$ cat config.mk
export PLATFORM = ihp-sg13g2
export DESIGN_NAME = hamming_decode_ctrl
export DESIGN_NICKNAME = d
export VERILOG_FILES = /design/src/rtl/hamming_ctrl_pkg.sv /design/src/rtl/hamming_beat_cnt.sv /design/src/rtl/hamming_decode_ctrl.sv
export SDC_FILE = /design/constraint.sdc
export NUM_CORES = 1
export LEC_CHECK = 0
export BUFFER_PORTS_ARGS = -buffer_cell sg13g2_buf_2
export CAP_MARGIN = 30
export CORE_AREA = 18 18 81 84
export DETAILED_ROUTE_END_ITERATION = 6
export DIE_AREA = 0 0 99 102
export PLACE_DENSITY = 0.51
export SETUP_SLACK_MARGIN = 0.4
export SLEW_MARGIN = 40
export SYNTH_ARGS = -nofsm -noshare
export SYNTH_HDL_FRONTEND = slang
export SYNTH_SLANG_ARGS = --single-unit
$ cat constraint.sdc
create_clock -name clk -period 2.8 [get_ports clk]
set_clock_uncertainty 0.15 [all_clocks]
set_input_delay 0.28 -clock clk [delete_from_list [all_inputs] [get_ports clk]]
set_output_delay 0.28 -clock clk [all_outputs]
set_load 0.005 [all_outputs]
$ cat src/rtl/hamming_ctrl_pkg.sv
// Shared types and default sizing for the serial Hamming(7,4) decode controller.
// Holds the FSM state encoding plus frame-length and error-counter widths.
package hamming_ctrl_pkg;

    localparam int CODE_LEN_DFLT = 7;
    localparam int DATA_LEN_DFLT = 4;
    localparam int CNT_W_DFLT    = 3;
    localparam int ERR_CNT_W     = 8;

    typedef enum logic [2:0] {
        S_IDLE  = 3'd0,
        S_RX    = 3'd1,
        S_CHECK = 3'd2,
        S_CORR  = 3'd3,
        S_TX    = 3'd4,
        S_DONE  = 3'd5
    } state_t;

endpackage

$ cat src/rtl/hamming_beat_cnt.sv
// Beat counter shared by the receive and transmit phases; wraps to 0 on the terminal beat.
// Latency: count updates one cycle after enable; at_term is combinational.
// Backpressure: enable low holds the count; clear forces 0 and overrides enable.
module hamming_beat_cnt #(
    parameter int CNT_W = 3
) (
    input  logic             clk,
    input  logic             reset_n,
    input  logic             clear,
    input  logic             enable,
    input  logic [CNT_W-1:0] term,
    output logic [CNT_W-1:0] count,
    output logic             at_term
);

    assign at_term = (count == term);

    always_ff @(posedge clk or negedge reset_n) begin
        if (!reset_n) begin
            count <= '0;
        end else if (clear) begin
            count <= '0;
        end else if (enable) begin
            count <= at_term ? '0 : count + 1'b1;
        end
    end

endmodule

$ cat src/rtl/hamming_decode_ctrl.sv
// Start/done handshaked sequencer for the serial Hamming(7,4) decoder; HAMMING_ERR_COUNT_EN adds err_count.
// Latency: start at cycle 0 -> rx 1-7, syn_load 8, corr 9, tx 10-13, done 14 when unstalled.
// Backpressure: in_valid low stalls RX, out_ready low stalls TX; start is ignored while busy.
module hamming_decode_ctrl
    import hamming_ctrl_pkg::*;
#(
    parameter int CODE_LEN = CODE_LEN_DFLT,
    parameter int DATA_LEN = DATA_LEN_DFLT,
    parameter int CNT_W    = CNT_W_DFLT
) (
    input  logic clk,
    input  logic reset_n,
    input  logic start,
    input  logic in_valid,
    output logic rx_shift,
    output logic syn_load,
    input  logic syn_nonzero,
    output logic corr_en,
    output logic tx_shift,
    input  logic out_ready,
    output logic busy,
    output logic done,
`ifdef HAMMING_ERR_COUNT_EN
    output logic [ERR_CNT_W-1:0] err_count,
`endif
    output logic err_flag
);

    state_t           state;
    state_t           state_nxt;
    logic [CNT_W-1:0] cnt;
    logic [CNT_W-1:0] cnt_term;
    logic             cnt_at_term;
    logic             cnt_clear;

    localparam logic [CNT_W-1:0] RX_TERM = CNT_W'(CODE_LEN - 1);
    localparam logic [CNT_W-1:0] TX_TERM = CNT_W'(DATA_LEN - 1);

    assign rx_shift = (state == S_RX) && in_valid;
    assign syn_load = (state == S_CHECK);
    assign corr_en  = (state == S_CORR) && syn_nonzero;
    assign tx_shift = (state == S_TX) && out_ready;
    assign done     = (state == S_DONE);
    assign busy     = (state != S_IDLE);

    // Counter only runs in the two shifting phases, so it sits at 0 everywhere else.
    assign cnt_clear = (state != S_RX) && (state != S_TX);
    assign cnt_term  = (state == S_RX) ? RX_TERM : TX_TERM;

    hamming_beat_cnt #(.CNT_W(CNT_W)) u_beat_cnt (
        .clk     (clk),
        .reset_n (reset_n),
        .clear   (cnt_clear),
        .enable  (rx_shift || tx_shift),
        .term    (cnt_term),
        .count   (cnt),
        .at_term (cnt_at_term)
    );

    always_comb begin
        state_nxt = state;
        case (state)
            S_IDLE:  if (start) state_nxt = S_RX;
            S_RX:    if (in_valid && cnt_at_term) state_nxt = S_CHECK;
            S_CHECK: state_nxt = S_CORR;
            S_CORR:  state_nxt = S_TX;
            S_TX:    if (out_ready && cnt_at_term) state_nxt = S_DONE;
            S_DONE:  state_nxt = S_IDLE;
            default: state_nxt = S_IDLE;
        endcase
    end

    always_ff @(posedge clk or negedge reset_n) begin
        if (!reset_n) begin
            state    <= S_IDLE;
            err_flag <= 1'b0;
        end else begin
            state <= state_nxt;
            if (state == S_IDLE && start) begin
                err_flag <= 1'b0;
            end else if (state == S_CORR) begin
                err_flag <= syn_nonzero;
            end
        end
    end

`ifdef HAMMING_ERR_COUNT_EN
    always_ff @(posedge clk or negedge reset_n) begin
        if (!reset_n) begin
            err_count <= '0;
        end else if (state == S_CORR && syn_nonzero && err_count != '1) begin
            err_count <= err_count + 1'b1;
        end
    end
`endif

    logic unused_cnt;
    assign unused_cnt = ^cnt;

endmodule

==> run metrics <==
sequential area share after synthesis=35.66%; Synth Flop Type=dfrbpq_1; post-synth cell types=26; register area=342.9 um2; initial antenna violation count=0; Crit Path Class=register to primary output; vias post-DR=480; PwrDens=405.2 nW/um2; Initial Utilization=23.98%; Hold Startpoint=syn_nonzero; dpl hpwl=1491 um; CP Cell Sequence=buf_1 > nor2b_1 > and3_1 > buf_2; drt via density=5.854; Final #Nets=89; Critical Path End Type=primary output; WHS Endpoint=err_flag$_DFFE_PN0P_; routability cong.=0.4773; largest cells by area after synthesis=dfrbpq_1 36%, nor2_1 6.0%, buf_16 4.7%, nor2b_1 4.7%, nand4_1 4.5%; fraction of layout cells with a size suffix above 1=21.95%; top-count cell post-synth=nor2_1; Die Y=102 um; drt wl/cell=roughly 22 um; Mapped Area=961.6 um2; worst hold path depth=3; CP max stage cell=nor2b_1; Post-Route WL=1807 um; Antenna Cells=0; largest area contributor in the netlist=dfrbpq_1; top-level I/O count=13; largest net degree at the start of global routing=9; hold_buf cts=0; Clock Tree Root=buf_2; I/O Buffers=12; CP startpoint kind=register; area grow syn2layout=8.302%; Place WS=1.526 ns; Multi-input gate area=approximately 510 um2; Core Area=4010 um2; Worst-Margin Slew=0.1907 ns; Highest Clock Rate=694.2 MHz; Global Route Usage Sum=2.733%; Max Buffers Root-to-Sink=2; FP Rows=17; setup bufs post-CTS=0; slowest stage delay, CP=0.23 ns; final period utilization=51.44%; 1st-iter DRT viols=53; pins over their fanout limit=0; r2r setup slk=roughly 1.6 ns; Crit Path Max Fanout=7; peak supply drop=0.001785 V; TritonCTS buffer count=3; Tap Count=0; Warnings, synthesis=1; first-pass GRT wire length=~3000 um; Routed Antenna Nets=0; status=finished, final reports clean; top cells by count, synth=8 x nor2_1, 7 x dfrbpq_1, 5 x inv_1, 5 x nor2b_1; worst path required time=roughly 2.4 ns; die extent in x=99 um; mean post-synth cell area=14.57 um2; TritonCTS clock tree=built; Final Setup Violations=0; setup TNS=0 ns; H-tree depth=1; RSZ-0062 raised after global routing=false; grt ovf=0; Clock transition at path regs=0.05 ns; worst r2r path cells=5; syn nets=72; Tmin final=1.440 ns; Clock Latency Late Sink=~0.15 ns; die area=between 10000 and 15000 um2; DRC viols=0; Syn Inst Count=66; reg-to-reg startpoint=state[2]$_DFFE_PN0P_; Clock Sinks=7; Fillers=between 200 and 300; headroom to the max-slew limit=92.39%; share of the synthesized area in the top cell type=35.66%; WP data arrival=1.01 ns; reg2reg end=u_beat_cnt.count[1]$_DFFE_PN0P_; worst setup margin=1.360 ns; Final Hold Fails=0; vias in the first global route=475; Synth Register Bits=7; Layout Utilization=about a quarter; leakage=187.6 nW; post-CTS sizing=0; drt pass-1 iters=4; Hold WC Path Type=primary input to register; max-slew violation total from the final report=0; number of max-cap violations=0
==> state kept, by name (all words and copies together) (netlist names) <==
register          count
err_flag              1
state                 3
u_beat_cnt.count      3
==> per-stage QoR <==
stage          instance area [um2]  hold slack [ns]  std cells  total power [mW]
4_1_cts                       1041           0.1737         82            0.4258
3_3_place_gp                  1009           0.1608         78            0.3800
6_report                      1041           0.1750         82            0.4220
3_5_place_dp                  1009           0.1665         78            0.3810
2_1_floorplan                961.6           0.1530         66            0.3566
5_1_grt                       1041           0.1796         82            0.4561
==> cells in the final DEF, fill, tap and decap left out, drive strengths merged, types with 3 or more instances in the layout <==
master  netlist  routed
nand4         4       4
o21ai         3       3
nand2         4       4
a22oi         3       3
nor2          9       9
nor2b         7       7
dfrbpq        7       7
buf           3      18
inv           5       6
==> report_power, final <==
| part | switching, mW | internal (mW) | total (mW) |
|---|---|---|---|
| logic | 0.0819 | 0.0815 | 0.163 |
| clock network | 0.0224 | 0.0222 | 0.0447 |
| registers | 0.0279 | 0.186 | 0.214 |
==> layer usage <==
layer / GRT usage (%) / wire (um) / up-vias
Metal5: 0 / 0 / -
Metal4: 0 / 40 / 0
Metal3: 4.348 / 781 / 11
Metal2: 6.817 / 985 / 203
Metal1: - / - / 266
==> critical path, delay by kind of cell (launching register included) <==
| family | cells | cell delay (ns) |
|---|---|---|
| DFF | 1 | 0.22 |
| and+or+nand+nor | 2 | 0.40 |
| buffers and inverters | 2 | 0.25 |
==> final cells by class <==
| cell class | instances | area share (%) |
|---|---|---|
| Multi-Input combinational cell | 51 | 48.78 |
| Sequential cell | 7 | 32.93 |
| Timing Repair Buffer | 15 | 12.54 |
| Clock buffer | 3 | 2.613 |
| Inverter | 5 | 2.613 |
| Clock inverter | 1 | 0.5226 |
==> worst max-delay path by stage <==
| stage | startpoint | end | depth (start not counted) |
|---|---|---|---|
| finish | state[1]$_DFFE_PN0P_ | corr_en | 4 |
| detailed placement | state[1]$_DFFE_PN0P_ | corr_en | 4 |
| global route | state[1]$_DFFE_PN0P_ | corr_en | 4 |
| global placement | state[1]$_DFFE_PN0P_ | corr_en | 4 |
| CTS | state[1]$_DFFE_PN0P_ | corr_en | 4 |
| floorplan | state[0]$_DFFE_PN0P_ | rx_shift | 4 |
==> logic make-up after synthesis <==
family	share of synthesized area, %
multiplexers	1.887
buffers and inverters	11.51
AND/OR/NAND/NOR	41.51
flip-flops	35.66
AO/OA/AOI/OAI	9.423
No activity file was read; power rests on OpenSTA's default activity.
